**src/rtl/pio_mailbox_pkg.sv**
```systemverilog
// Shared register offsets and field positions for the PIO mailbox.
package pio_mailbox_pkg;

    localparam logic [3:0] REG_DATA   = 4'h0;
    localparam logic [3:0] REG_STATUS = 4'h1;
    localparam logic [3:0] REG_IRQ_EN = 4'h2;
    localparam logic [3:0] REG_ERR    = 4'h3;
    localparam logic [3:0] REG_SHARED = 4'h4;

    localparam int unsigned STATUS_RX_VALID   = 0;
    localparam int unsigned STATUS_TX_FULL    = 1;
    localparam int unsigned STATUS_RX_LVL_LSB = 8;
    localparam int unsigned STATUS_TX_LVL_LSB = 16;

    localparam int unsigned ERR_OVERFLOW  = 0;
    localparam int unsigned ERR_UNDERFLOW = 1;

    // Pack the STATUS word from its fields; unused bits read 0.
    function automatic logic [31:0] status_word(input logic rx_valid, input logic tx_full,
                                                input logic [7:0] rx_lvl,
                                                input logic [7:0] tx_lvl);
        logic [31:0] w;
        w = '0;
        w[STATUS_RX_VALID] = rx_valid;
        w[STATUS_TX_FULL]  = tx_full;
        w[STATUS_RX_LVL_LSB +: 8] = rx_lvl;
        w[STATUS_TX_LVL_LSB +: 8] = tx_lvl;
        return w;
    endfunction

endpackage

```
**src/rtl/pio_mailbox_fifo.sv**
```systemverilog
// Flop-array FIFO for one mailbox direction. A push on full is accepted only when a pop
// frees the head slot in the same cycle; a pop on empty is refused.
module pio_mailbox_fifo #(
    parameter int unsigned DATA_W = 32,
    parameter int unsigned ADDR_W = 3
) (
    input  logic              clk,
    input  logic              reset,
    input  logic              push,
    input  logic [DATA_W-1:0] push_data,
    input  logic              pop,
    output logic              push_ok,
    output logic              pop_ok,
    output logic [ADDR_W:0]   level,
    output logic [DATA_W-1:0] head,
    output logic              full,
    output logic              empty
);
    import pio_mailbox_pkg::*;

    localparam int unsigned DEPTH = 2 ** ADDR_W;

    logic [DATA_W-1:0] mem [DEPTH];
    logic [ADDR_W-1:0] wr_ptr;
    logic [ADDR_W-1:0] rd_ptr;
    logic [ADDR_W:0]   count;

    assign empty   = (count == '0);
    assign full    = (count == (ADDR_W + 1)'(DEPTH));
    assign pop_ok  = pop & ~empty;
    assign push_ok = push & (~full | pop_ok);
    assign level   = count;
    // Empty head reads as zero so an underflowing read returns 0.
    assign head    = empty ? '0 : mem[rd_ptr];

    // Storage array: written only on an accepted push, no reset needed (head is gated).
    always_ff @(posedge clk) begin
        if (push_ok) begin
            mem[wr_ptr] <= push_data;
        end
    end

    // Pointers wrap naturally at DEPTH; count tracks net push/pop.
    always_ff @(posedge clk or posedge reset) begin
        if (reset) begin
            wr_ptr <= '0;
            rd_ptr <= '0;
            count  <= '0;
        end else begin
            if (push_ok) wr_ptr <= wr_ptr + 1'b1;
            if (pop_ok)  rd_ptr <= rd_ptr + 1'b1;
            unique case ({push_ok, pop_ok})
                2'b10:   count <= count + 1'b1;
                2'b01:   count <= count - 1'b1;
                default: count <= count;
            endcase
        end
    end

endmodule

```
**src/rtl/pio_mailbox.sv**
```systemverilog
// Dual-port mailbox: two FIFOs (A->B, B->A), per-port status/IRQ/error registers and a
// legacy shared word where port A wins same-cycle write collisions.
module pio_mailbox #(
    parameter int unsigned ADDR_W = 3,
    parameter int unsigned DATA_W = 32
) (
    input  logic              clk,
    input  logic              reset,
    input  logic [3:0]        address_a,
    input  logic [DATA_W-1:0] writedata_a,
    input  logic              write_a,
    input  logic              read_a,
    output logic [DATA_W-1:0] readdata_a,
    output logic              irq_a,
    input  logic [3:0]        address_b,
    input  logic [DATA_W-1:0] writedata_b,
    input  logic              write_b,
    input  logic              read_b,
    output logic [DATA_W-1:0] readdata_b,
    output logic              irq_b
);
    import pio_mailbox_pkg::*;

    logic            push_a, pop_a, push_b, pop_b;
    logic            a2b_push_ok, a2b_pop_ok, a2b_full, a2b_empty;
    logic            b2a_push_ok, b2a_pop_ok, b2a_full, b2a_empty;
    logic [ADDR_W:0] a2b_level, b2a_level;
    logic [DATA_W-1:0] a2b_head, b2a_head;

    logic [1:0]        err_a, err_b, err_a_d, err_b_d;
    logic              irq_en_a, irq_en_b;
    logic [DATA_W-1:0] shared_word;

    assign push_a = write_a & (address_a == REG_DATA);
    assign pop_a  = read_a  & (address_a == REG_DATA);
    assign push_b = write_b & (address_b == REG_DATA);
    assign pop_b  = read_b  & (address_b == REG_DATA);

    pio_mailbox_fifo #(.DATA_W(DATA_W), .ADDR_W(ADDR_W)) u_a2b (
        .clk       (clk),
        .reset     (reset),
        .push      (push_a),
        .push_data (writedata_a),
        .pop       (pop_b),
        .push_ok   (a2b_push_ok),
        .pop_ok    (a2b_pop_ok),
        .level     (a2b_level),
        .head      (a2b_head),
        .full      (a2b_full),
        .empty     (a2b_empty)
    );

    pio_mailbox_fifo #(.DATA_W(DATA_W), .ADDR_W(ADDR_W)) u_b2a (
        .clk       (clk),
        .reset     (reset),
        .push      (push_b),
        .push_data (writedata_b),
        .pop       (pop_a),
        .push_ok   (b2a_push_ok),
        .pop_ok    (b2a_pop_ok),
        .level     (b2a_level),
        .head      (b2a_head),
        .full      (b2a_full),
        .empty     (b2a_empty)
    );

    // Sticky error next-state: W1C clears, a same-cycle new error overrides the clear.
    always_comb begin
        logic [1:0] clr_a, clr_b, set_a, set_b;
        clr_a = (write_a && address_a == REG_ERR) ? writedata_a[1:0] : 2'b00;
        clr_b = (write_b && address_b == REG_ERR) ? writedata_b[1:0] : 2'b00;
        set_a = '0;
        set_b = '0;
        set_a[ERR_OVERFLOW]  = push_a & ~a2b_push_ok;
        set_a[ERR_UNDERFLOW] = pop_a  & ~b2a_pop_ok;
        set_b[ERR_OVERFLOW]  = push_b & ~b2a_push_ok;
        set_b[ERR_UNDERFLOW] = pop_b  & ~a2b_pop_ok;
        err_a_d = (err_a & ~clr_a) | set_a;
        err_b_d = (err_b & ~clr_b) | set_b;
    end

    // Control/status registers; port A has priority on the shared word.
    always_ff @(posedge clk or posedge reset) begin
        if (reset) begin
            err_a       <= '0;
            err_b       <= '0;
            irq_en_a    <= 1'b0;
            irq_en_b    <= 1'b0;
            shared_word <= '0;
        end else begin
            err_a <= err_a_d;
            err_b <= err_b_d;
            if (write_a && address_a == REG_IRQ_EN) irq_en_a <= writedata_a[0];
            if (write_b && address_b == REG_IRQ_EN) irq_en_b <= writedata_b[0];
            if (write_a && address_a == REG_SHARED) begin
                shared_word <= writedata_a;
            end else if (write_b && address_b == REG_SHARED) begin
                shared_word <= writedata_b;
            end
        end
    end

    assign irq_a = irq_en_a & ~b2a_empty;
    assign irq_b = irq_en_b & ~a2b_empty;

    // Port A read mux (zero latency).
    always_comb begin
        readdata_a = '0;
        case (address_a)
            REG_DATA:   readdata_a = b2a_head;
            REG_STATUS: readdata_a = status_word(~b2a_empty, a2b_full,
                                                 8'(b2a_level), 8'(a2b_level));
            REG_IRQ_EN: readdata_a[0] = irq_en_a;
            REG_ERR:    readdata_a[1:0] = err_a;
            REG_SHARED: readdata_a = shared_word;
            default:    readdata_a = '0;
        endcase
    end

    // Port B read mux (zero latency).
    always_comb begin
        readdata_b = '0;
        case (address_b)
            REG_DATA:   readdata_b = a2b_head;
            REG_STATUS: readdata_b = status_word(~a2b_empty, b2a_full,
                                                 8'(a2b_level), 8'(b2a_level));
            REG_IRQ_EN: readdata_b[0] = irq_en_b;
            REG_ERR:    readdata_b[1:0] = err_b;
            REG_SHARED: readdata_b = shared_word;
            default:    readdata_b = '0;
        endcase
    end

endmodule

```
**config.mk**
```make
export PLATFORM = ihp-sg13g2
export DESIGN_NAME = pio_mailbox
export DESIGN_NICKNAME = d
export VERILOG_FILES = /design/src/rtl/pio_mailbox_pkg.sv /design/src/rtl/pio_mailbox_fifo.sv /design/src/rtl/pio_mailbox.sv
export SDC_FILE = /design/constraint.sdc
export NUM_CORES = 1
export LEC_CHECK = 0
export ABC_AREA = 1
export BUFFER_PORTS_ARGS = -buffer_cell sg13g2_buf_2
export CAP_MARGIN = 20
export CORE_ASPECT_RATIO = 1.2
export CORE_MARGIN = 35
export CORE_UTILIZATION = 58
export CTS_BUF_LIST = sg13g2_buf_8
export DETAILED_ROUTE_END_ITERATION = 8
export HOLD_SLACK_MARGIN = 0.08
export MAX_ROUTING_LAYER = Metal4
export PLACE_DENSITY = 0.82
export SYNTH_ARGS = -nofsm -noshare
export SYNTH_HDL_FRONTEND = slang
export SYNTH_SLANG_ARGS = --single-unit
```
**constraint.sdc**
```tcl
create_clock -name clk -period 4.6 [get_ports clk]
set_input_delay 0.92 -clock clk [delete_from_list [all_inputs] [get_ports clk]]
set_output_delay 0.92 -clock clk [all_outputs]
set_load 0.02 [all_outputs]
```
### Word-level counts from Yosys, hierarchy flattened

Memory sizes are Yosys's and may differ from the RTL's.
Index checks and enable logic that the tools add are counted.

| storage, ports and cells | value |
|---|---|
| input bits | 78 |
| memories | 2 |
| flip-flop bits (word level) | 58 |
| output and inout bits | 66 |
| latch bits | 0 |
| ROM bits | 0 |
| bits in writable memories | 512 |

Memories:

| name | depth | bits a word | rd ports | clocked after Yosys merged registers in | wr ports | line | text |
|---|---|---|---|---|---|---|---|
| u_a2b.mem | 8 | 32 | 1 | 0 | 1 | pio_mailbox_fifo.sv:23 | `logic [DATA_W-1:0] mem [DEPTH];` |
| u_b2a.mem | 8 | 32 | 1 | 0 | 1 | pio_mailbox_fifo.sv:23 |  |

| cells by class | value |
|---|---|
| $add $sub $neg | 8 |
| magnitude comparators | 0 |
| muxes and demuxes | 18 |
| multiply operators | 0 |
| bitwise gates (word level) | 30 |
| eq/ne operators | 14 |
| reduce and logical (&&, ||, !) cells | 13 |
| div/mod/pow operators | 0 |
| shift operators | 0 |

Operator list:

| kind | number |
|---|---|
| $pmux 30 s3 | 2 |
| $mux 32 | 4 |
| $eq 4x2->1 const B | 4 |
| $logic_not 4->1 | 4 |
| $pmux 4 s2 | 2 |
| $and 1x1->1 | 14 |
| $add 3x1->3 const B | 4 |
| $pmux 1 s5 | 2 |
| $add 4x1->4 const B | 2 |
| $eq 4x1->1 const B | 2 |
| $eq 4x3->1 const B | 2 |
| $eq 4x4->1 const B | 2 |
| $not 1->1 | 8 |
| $pmux 1 s4 | 2 |
| $sub 4x1->4 const B | 2 |
| $logic_and 1x1->1 | 6 |
| $reduce_bool 2->1 | 3 |
| $and 2x2->2 | 2 |
| $eq 2x1->1 const B | 2 |
| $eq 2x2->1 const B | 2 |
| $mux 1 | 4 |
| $mux 2 | 2 |
| $not 2->2 | 2 |
| $or 2x2->2 | 2 |
| $or 1x1->1 | 2 |

### Depth between registers and ports, before layout

Gate-level depths: netlist of run 1.

| depth | value |
|---|---|
| depth after elaboration | 8 |
| mapped depth | 14 |

### Hierarchy

A second synthesis of run 1 with hierarchy kept.

| second synthesis, totals | value |
|---|---|
| cells, all modules | 3,262 |
| area total of the unflattened synthesis | 53,806.2 um^2 |

Modules (own cells, without submodules):

| module | area an instance (um^2) | cells each | sequential area each (um^2) | times used |
|---|---|---|---|---|
| pio_mailbox_fifo at u_a2b | 23,925.0 | 1,364 | 13,031.0 | 1 |
| pio_mailbox_fifo at u_b2a | 23,578.6 | 1,363 | 13,031.0 | 1 |
| pio_mailbox | 6,302.6 | 535 | 1,861.6 | 1 |

### Worst setup path after synthesis of run 1

No wires, ideal clock.

| timing path | value |
|---|---|
| path kind | input -> output |
| from | in address_a[1] |
| to | out readdata_a[20] |
| data required time | 3.680 ns |
| cell stages on the path | 7 |
| path slack | 2.065 ns |
| arrival time | 1.615 ns |
| cells stage by stage | buf_4 -> nor2_2 -> nand2_2 -> nor2_1 -> buf_1 -> nand3_1 -> o21ai_1 |

| on the way | value |
|---|---|
| cells in the longest elaborated chain, start to end | 2 |
| elaborated cells on any way between the ends | 4 |
| classes of those cells | 2 x eq/ne; 1 x mux; 1 x reduce/logical |

Ends and longest elaborated chain:

| element | line | text |
|---|---|---|
| from (decl) | pio_mailbox.sv:9 | `input logic [3:0] address_a,` |
| $eq 4x3->1, or another cell as far along | pio_mailbox.sv:109 | `case (address_a)` |
| $pmux 30 s3 (*) | pio_mailbox.sv:109 |  |
| to (decl) | pio_mailbox.sv:13 | `output logic [DATA_W-1:0] readdata_a,` |

Every way passes the cells marked *; elsewhere a longest branch is shown, timed or not.

### Worst setup path in the final report of run 1

| timing path | value |
|---|---|
| from | in address_b[2] |
| to | out readdata_b[24] |

| on the way | value |
|---|---|
| cells in the longest elaborated chain, start to end | 2 |
| elaborated cells on any way between the ends | 4 |
| classes of those cells | 2 x eq/ne; 1 x mux; 1 x reduce/logical |

Ends and longest elaborated chain:

| element | line | text |
|---|---|---|
| from (decl) | pio_mailbox.sv:15 | `input logic [3:0] address_b,` |
| $eq 4x3->1, or another cell as far along | pio_mailbox.sv:123 | `case (address_b)` |
| $pmux 30 s3 (*) | pio_mailbox.sv:123 |  |
| to (decl) | pio_mailbox.sv:19 | `output logic [DATA_W-1:0] readdata_b,` |

Marks and branches as above.

==> reports/metrics.cfg, run 1 <==
[finish]
stdcell_count=3943
drive_above_1_share_pct=6.64
antenna_cells=0
nNetsFinal=4013
final_common_cell=nand2_1
final_cell_mix=699 x nand2_1, 590 x o21ai_1, 570 x dfrbpq_1
syn_to_final_growth_pct=11.8

[die]
start_util_pct=58.7
taps=0
io_pins=144
die_area_um2=134000
fp.coreArea_um2=86800
num_rows=85
dieWidth_um=341
die_y_um=395

[timing]
setup_tns_ns=0
fin_skew_ns=0.0126
fin_crit_sh_pct=74.5
slew_headroom_pct=72.0
fmax_ghz=0.292
slew_viol_final=0
setup_viol=0
rsz0062_at_grt=no
fin_crit_ns=3.43
drv_fanout=1
worst-slew-pin-transition_ns=0.701
hold_violations=0

[drt]
drt_iter0_drc=1401
routed_wl_um=107000
dr_total_vias=23400
post-route-drc-count=0
drtPass1Iterations=5
via_per_inst=5.94
wl_per_cell_um=27.0
final_antenna_net_count=0

[power]
leakage_nw=2130
vdd_drop_max_v=0.0100
p_per_area_nw_per_um2=249

[run]
max-cap-violations=0

[global_route]
grt_pass1_wl_um=161000
grt_remaining_overflow=0
grt_max_degree=17
grt_use_total_pct=13.9
antenna_found_initial=0
grt_pass1_vias=23100

[logic_synthesis]
synth_cells=3112
synth.avg_cell_area_um2=16.4
yosysTopAreaCell=dfrbpq_1
ys_warn_count=1
syn-cell-area_um2=50900
yosysSeqAreaShare_pct=54.8
synth_comb_area_leader=simple AND/OR/NAND/NOR gates
synth_area_leaders=dfrbpq_1 55%, o21ai_1 11%, nand2_1 10%
synth_compound_area_share_pct=13.8
yosys.area_share.simple_pct=22.3
ys_seq_elements=570
synth_flop_cell=dfrbpq_1
muxShareOfSynthArea_pct=0
synth_top_area_share_pct=54.8
synth.distinct_cells=32
synth_xor_area_share_pct=0.485

[placement]
dp.cells=3844
post-dp-hpwl_um=83200
port_buffers=143
globalplace.congestion=0.641

[run_status]
violations=max-fanout violations
status=complete, but fails checks

[clock_tree]
cts_buffers=89
path_clk_slew_ns=0.03
post_cts_resized=0
insertion_delay_ns=0.36
cts_hold_buf=0
root_buffer=buf_8
cts.path.max_buffers=3
cts_tree=built
clock_sinks=570
cts_setup_buffers=0
cts-htree-levels=4

[worst_setup_path]
crit_chain=buf_2 > nor2_2 > nand2_2 > nor2_1 > buf_1 > buf_1 > nand3_1 > o21ai_1 > buf_2
rrSetupSlack_ns=2.36
worstSetupPathType=input pin to output pin
slowest_delay_ns=0.43
crit_fanout=8
crit_arrival_ns=2.51
worstSetupStartpointType=input pin
worst_setup_path_end_kind=output pin
slowest_stage=nor2_1
required_ns=3.68

[worst_hold_path]
hold_path_class=flip-flop to flip-flop

layer usage:
metal / up-vias / wire length [um] / share of wire, % / GRT usage [%]
Metal1: 12000 / - / - / -
Metal2: 10600 / 52200 / 49 / 24.1
Metal3: 796 / 49100 / 46 / 16.8
Metal4: 0 / 5230 / 4.9 / 0.131
Metal5: - / 0 / 0 / -
final timing paths:
check | start | to | cells past startpoint
worst max-delay path | address_b[2] | readdata_b[24] | 9
worst min-delay path | u_b2a.mem[3][28] | u_b2a.mem[3][28] | 2
worst max register to register | u_a2b.level[1] | u_a2b.mem[2][30] | 12
worst min register to register | u_b2a.mem[3][28] | u_b2a.mem[3][28] | 2
max in group asynchronous | reset | u_a2b.wr_ptr[1] | 5
min in group asynchronous | reset | shared_word[4] | 2
sequential cells by signal, summed over array words and instances, names as in the netlist, 3 cells and up:
name,count
u_a2b.level,4
u_b2a.wr_ptr,3
u_b2a.level,4
u_b2a.mem,256
shared_word,32
u_a2b.wr_ptr,3
u_b2a.rd_ptr,3
u_a2b.rd_ptr,3
u_a2b.mem,256
through the flow:
step / instance area [um2] / worst slack (ns) / util [%] / power (mW) / hold WS, ns
3_3_place_gp: 54600 / 1.28 / 62.9 / 11.3 / 0.275
5_1_grt: 56900 / 1.12 / 65.6 / 14.7 / 0.300
3_5_place_dp: 54600 / 1.26 / 62.9 / 11.4 / 0.279
6_report: 56900 / 1.17 / 65.6 / 14.2 / 0.286
2_1_floorplan: 54600 / 2.06 / - / 10.5 / 0.265
4_1_cts: 56900 / 1.26 / 65.6 / 14.1 / 0.289
cell families (layout without fill, tap and decap cells):
logic type,Yosys count,in the layout
compound gates,757,757
xor+xnor,17,17
buf+inv,376,696
flops,570,570
other cells,1,512
simple gates,1391,1391
where the power goes:
part | internal [mW] | switching, mW
clock | 1.55 | 1.25
sequential | 8.19 | 0.394
combinational | 1.01 | 1.77
worst max-delay path: cells and delay by family:
kind	cells	cell delay, ns
AO/OA/AOI/OAI	1	0.06
buffers and inverters	4	0.74
AND/OR/NAND/NOR	4	0.78
synth_stat cells (3+ instances only):
| cell | count |
|---|---|
| a21oi_1 | 98 |
| a221oi_1 | 3 |
| a22oi_1 | 65 |
| and3_1 | 3 |
| buf_1 | 112 |
| buf_16 | 20 |
| buf_2 | 12 |
| buf_4 | 59 |
| buf_8 | 41 |
| dfrbpq_1 | 570 |
| inv_1 | 131 |
| nand2_1 | 699 |
| nand2_2 | 7 |
| nand2b_1 | 253 |
| nand3_1 | 371 |
| nand4_1 | 5 |
| nor2_1 | 27 |
| nor2_2 | 6 |
| nor2b_1 | 7 |
| nor2b_2 | 3 |
| nor3_1 | 5 |
| o21ai_1 | 590 |
| xnor2_1 | 16 |
final cells by class:
cell class / count / area [um2]
Tie cell: 512 / 3720
Fill cell: 4395 / 29900
Multi-Input combinational cell: 2165 / 18600
Clock inverter: 2 / 18.1
Inverter: 132 / 724
Clock buffer: 97 / 2290
Timing Repair Buffer: 465 / 3640
Sequential cell: 570 / 27900
(Power assumes the default switching activity.)
==> run 2, diff against run 1 <==
- CORE_UTILIZATION: 58 -> 56
- PLACE_DENSITY: 0.82 -> 0.83
- clock period: 4.6 -> 3.07 ns (I/O delays scaled with it)
==> reports/metrics.cfg, run 2 (synthesis gave the netlist of run 1 again) <==
[worst_setup_path]
crit_chain=buf_1 > inv_1 > buf_1 > buf_1 > buf_1 > nand2b_1 > nand3_1 > nand3_1 > nand3_1 > o21ai_1 > buf_2
crit_path_frequent_cell=buf_1
worst_setup_path_end_kind=output pin
worstSetupPathType=flip-flop to output pin
required_ns=2.46
rrSetupSlack_ns=1.17
critPathCapture=readdata_a[7]
r2r_end=u_b2a.mem[2][26]
r2r_cells=11
worstSetupStartpointType=flip-flop
r2r_start=u_b2a.level[0]
slowest_stage=buf_1
crit_fanout=8
slowest_delay_ns=0.24
startpoint=u_b2a.rd_ptr[0]
crit_arrival_ns=2.13

[drt]
dr_total_vias=23700
drt_iter0_drc=1531
drtPass1Iterations=4
via_per_inst=5.96
wl_metal2_um=53500
metal4_length_um=5400
post-route-drc-count=0
wl_per_cell_um=27.1
routed_wl_um=108000
final_antenna_net_count=0
wl_metal3_um=48800

[clock_tree]
cts.path.max_buffers=3
cts-htree-levels=4
cts_buffers=89
clock_sinks=570
path_clk_slew_ns=0.03
cts_hold_buf=0
cts_tree=built
post_cts_resized=0
cts_setup_buffers=0
insertion_delay_ns=0.36
root_buffer=buf_8

[finish]
final_common_cell=nand2_1
design_area_um2=57200
reg_top3=u_a2b.mem (256), u_b2a.mem (256), shared_word (32)
drive_above_1_share_pct=7.09
syn_to_final_growth_pct=12.4
final_cell_mix=699 x nand2_1, 590 x o21ai_1, 570 x dfrbpq_1
antenna_cells=0
nNetsFinal=4046

[placement]
post-dp-hpwl_um=85000
port_buffers=143
dp_slack_ns=0.373
place_area_um2=54900
globalplace.congestion=0.658

[power]
leakage_nw=2290
vdd_drop_max_v=0.00809
p_per_area_nw_per_um2=371

[timing]
slew_headroom_pct=80.8
setup_tns_ns=0
fmax_ghz=0.365
layout_setup_ws_ns=0.329
fin_crit_ns=2.74
slew_viol_final=0
hold_violations=0
drv_fanout=1
setup_viol=0
worst-slew-pin-transition_ns=0.482
rsz0062_at_grt=no
fin_crit_sh_pct=89.3
fin_skew_ns=0.0111
hold_ws_ns=0.285

[die]
die_y_um=400
start_util_pct=57.0
taps=0
io_pins=144
fp.coreArea_um2=89400
num_rows=86
dieWidth_um=345
die_area_um2=138000

[run]
max-cap-violations=0

[global_route]
grt_remaining_overflow=0
grt_max_degree=17
grt_pass1_wl_um=162000
grt_use_total_pct=13.6
antenna_found_initial=0
grt_pass1_vias=23000

[worst_hold_path]
hold_path_class=flip-flop to flip-flop

[run_status]
status=complete, but fails checks
violations=max-fanout violations

## run 2: cell types whose count changed in the layout (fill, tap and decap cells not counted), sizes merged
cell  delta
buf     +33
inv      -1
## run 2: area by class of cell
class,instances,area (um2)
clock buffer,97,2290
clock inverter,1,18.1
fill,4543,32200
timing repair buffer,498,3940
multi-input combinational,2165,18600
tie,512,3720
sequential,570,27900
inverter,132,724
## run 2: how the worst min path moves through the flow
stage	startpoint	endpoint	slack, ns	depth (start not counted)
2_1_floorplan	u_b2a.mem[1][10]	u_b2a.mem[1][10]	0.26	2
3_3_place_gp	u_a2b.mem[1][2]	u_a2b.mem[1][2]	0.27	2
3_5_place_dp	u_b2a.mem[1][16]	u_b2a.mem[1][16]	0.28	2
4_1_cts	u_b2a.mem[0][16]	u_b2a.mem[0][16]	0.29	2
5_1_grt	u_a2b.mem[0][12]	u_a2b.mem[0][12]	0.30	2
6_report	u_a2b.mem[1][19]	u_a2b.mem[1][19]	0.28	2
## run 2: worst max-delay path, delay by kind of cell (launching register included)
| family | cells | cell delay, ns |
|---|---|---|
| compound gates | 1 | 0.06 |
| flops | 1 | 0.22 |
| simple gates | 4 | 0.37 |
| buf+inv | 6 | 1.11 |
## run 2: report_power, final
group	internal, mW	switching, mW
logic	1.53	2.65
clock network	2.33	1.86
registers	12.3	0.611
## run 2: stage by stage
stage | power [mW] | cells | util (%)
final | 21.3 | 3975 | 64.0
after global routing | 22.1 | 3975 | 64.0
after CTS | 21.2 | 3975 | 64.0
after detailed placement | 17.1 | 3877 | 61.4
after global placement | 16.9 | 3875 | 61.4
after floorplan | 15.7 | 3623 | -
## run 2: layer usage
metal   GRT usage (%)  share of wire (%)
Metal3           16.2                 45
Metal2           23.8                 50
Metal4          0.163                5.0
Metal5              -                  0
==> run 3, diff against run 2 <==
- CORE_ASPECT_RATIO: 1.2 -> 1.5
- CORE_UTILIZATION: 56 -> 55
- CTS_BUF_LIST: sg13g2_buf_8 -> default
- PLACE_DENSITY: 0.83 -> 0.82
==> reports/metrics.cfg, run 3 (synthesis gave the netlist of run 1 again) <==
[run_status]
status=complete, but fails checks
violations=max-fanout violations

[timing]
worst-slew-pin-transition_ns=0.602
slew_headroom_pct=76.0
hold_ws_ns=0.284
fmax_ghz=0.353
drv_fanout=1
hold_violations=0
fin_skew_ns=0.00885
fin_crit_sh_pct=92.3
setup_viol=0
setup_tns_ns=0
layout_setup_ws_ns=0.237
slew_viol_final=0
fin_crit_ns=2.83
rsz0062_at_grt=no

[global_route]
gr-usage-metal2_pct=25.8
grt_pass1_vias=23500
antenna_found_initial=0
use_metal4_pct=0.381
grt_use_total_pct=14.0
grt_use_metal3_pct=15.6
grt_remaining_overflow=0
grt_pass1_wl_um=169000
grt_max_degree=17
busiest_layer=Metal2

[power]
switching_share_pct=23.4
pwr-share-seq_pct=53.5
p_per_area_nw_per_um2=406
p_total_mw=24.1
vdd_drop_max_v=0.0103
leakage_nw=2320
power.switching_mw=5.65
clkPwrFrac_pct=28.5
internal_power_mw=18.5
pwr-share-comb_pct=18.0

[finish]
reg_top3=u_a2b.mem (256), u_b2a.mem (256), shared_word (32)
seq_area_um2=27900
design_area_um2=59400
nNetsFinal=4047
drive_above_1_share_pct=7.17
multiInputGateArea_um2=18600
stdcell_count=3976
syn_to_final_growth_pct=16.6
final_common_cell=nand2_1
final_cell_mix=699 x nand2_1, 590 x o21ai_1, 570 x dfrbpq_1
nFillCells=4461
antenna_cells=0
fin_util_pct=65.3

[worst_setup_path]
crit_fanout=8
worst_setup_path_end_kind=output pin
worstSetupPathType=flip-flop to output pin
required_ns=2.46
worstSetupStartpointType=flip-flop
crit_arrival_ns=2.22

[drt]
dr_total_vias=24200
drt_iter0_drc=1708
routed_wl_um=113000
drtPass1Iterations=5
wl_per_cell_um=28.4
via_per_inst=6.08
final_antenna_net_count=0
post-route-drc-count=0

[clock_tree]
post_cts_resized=0
insertion_delay_ns=0.33
path_clk_slew_ns=0.02
cts_hold_buf=0
cts.path.max_buffers=3
clock_sinks=570
cts_buffers=89
cts-htree-levels=4
root_buffer=buf_16
cts_setup_buffers=0
cts_tree=built

[placement]
globalplace.congestion=0.646
post-dp-hpwl_um=87500
place_area_um2=54900
dp.cells=3878
port_buffers=143
dp_slack_ns=0.335

[die]
fp.coreArea_um2=91000
dieWidth_um=318
die_y_um=443
start_util_pct=56.0
num_rows=97
io_pins=144
die_area_um2=141000
taps=0

[run]
max-cap-violations=0

[worst_hold_path]
hold_path_class=flip-flop to flip-flop

[run 3: area by class of cell]
class	count	area share, %
Sequential cell	570	47.0
Inverter	132	1.22
Clock buffer	98	7.49
Multi-Input combinational cell	2165	31.4
Timing Repair Buffer	499	6.65
Tie cell	512	6.26
[run 3: power groups by stage]
stage / Sequential, mW / Combinational (mW) / Clock (mW)
final: 12.9 / 4.35 / 6.87
after global routing: 13.0 / 4.84 / 7.14
after CTS: 12.9 / 4.29 / 6.88
after detailed placement: 13.0 / 4.23 / 0
after global placement: 12.9 / 4.16 / 0
after floorplan: 12.7 / 3.03 / 0
[run 3: worst max-delay path: stages, from the launching register on]
cell      delay [ns]
dfrbpq_1        0.29
buf_1           0.21
nand2_1         0.09
inv_1           0.23
buf_2           0.22
buf_1           0.14
buf_1           0.20
nand2_1         0.10
nand3_1         0.09
nand3_1         0.09
o21ai_1         0.07
buf_2           0.14
[run 3: worst paths after layout]
path	startpoint	endpoint	slack [ns]	depth (start not counted)
max reg2reg	u_a2b.level[0]	u_a2b.mem[0][30]	1.06	12
min	u_a2b.mem[1][12]	u_a2b.mem[1][12]	0.28	2
min reg2reg	u_a2b.mem[1][12]	u_a2b.mem[1][12]	0.28	2
max	u_a2b.rd_ptr[0]	readdata_b[22]	0.24	11
max in group asynchronous	reset	shared_word[24]	1.78	4
min in group asynchronous	reset	shared_word[6]	0.67	2
[run 3: per-layer routing]
layer | wire length [um] | up-vias
Metal4 | 7710 | 0
Metal5 | 0 | -
Metal1 | - | 12100
Metal3 | 48300 | 1024
Metal2 | 56800 | 11100
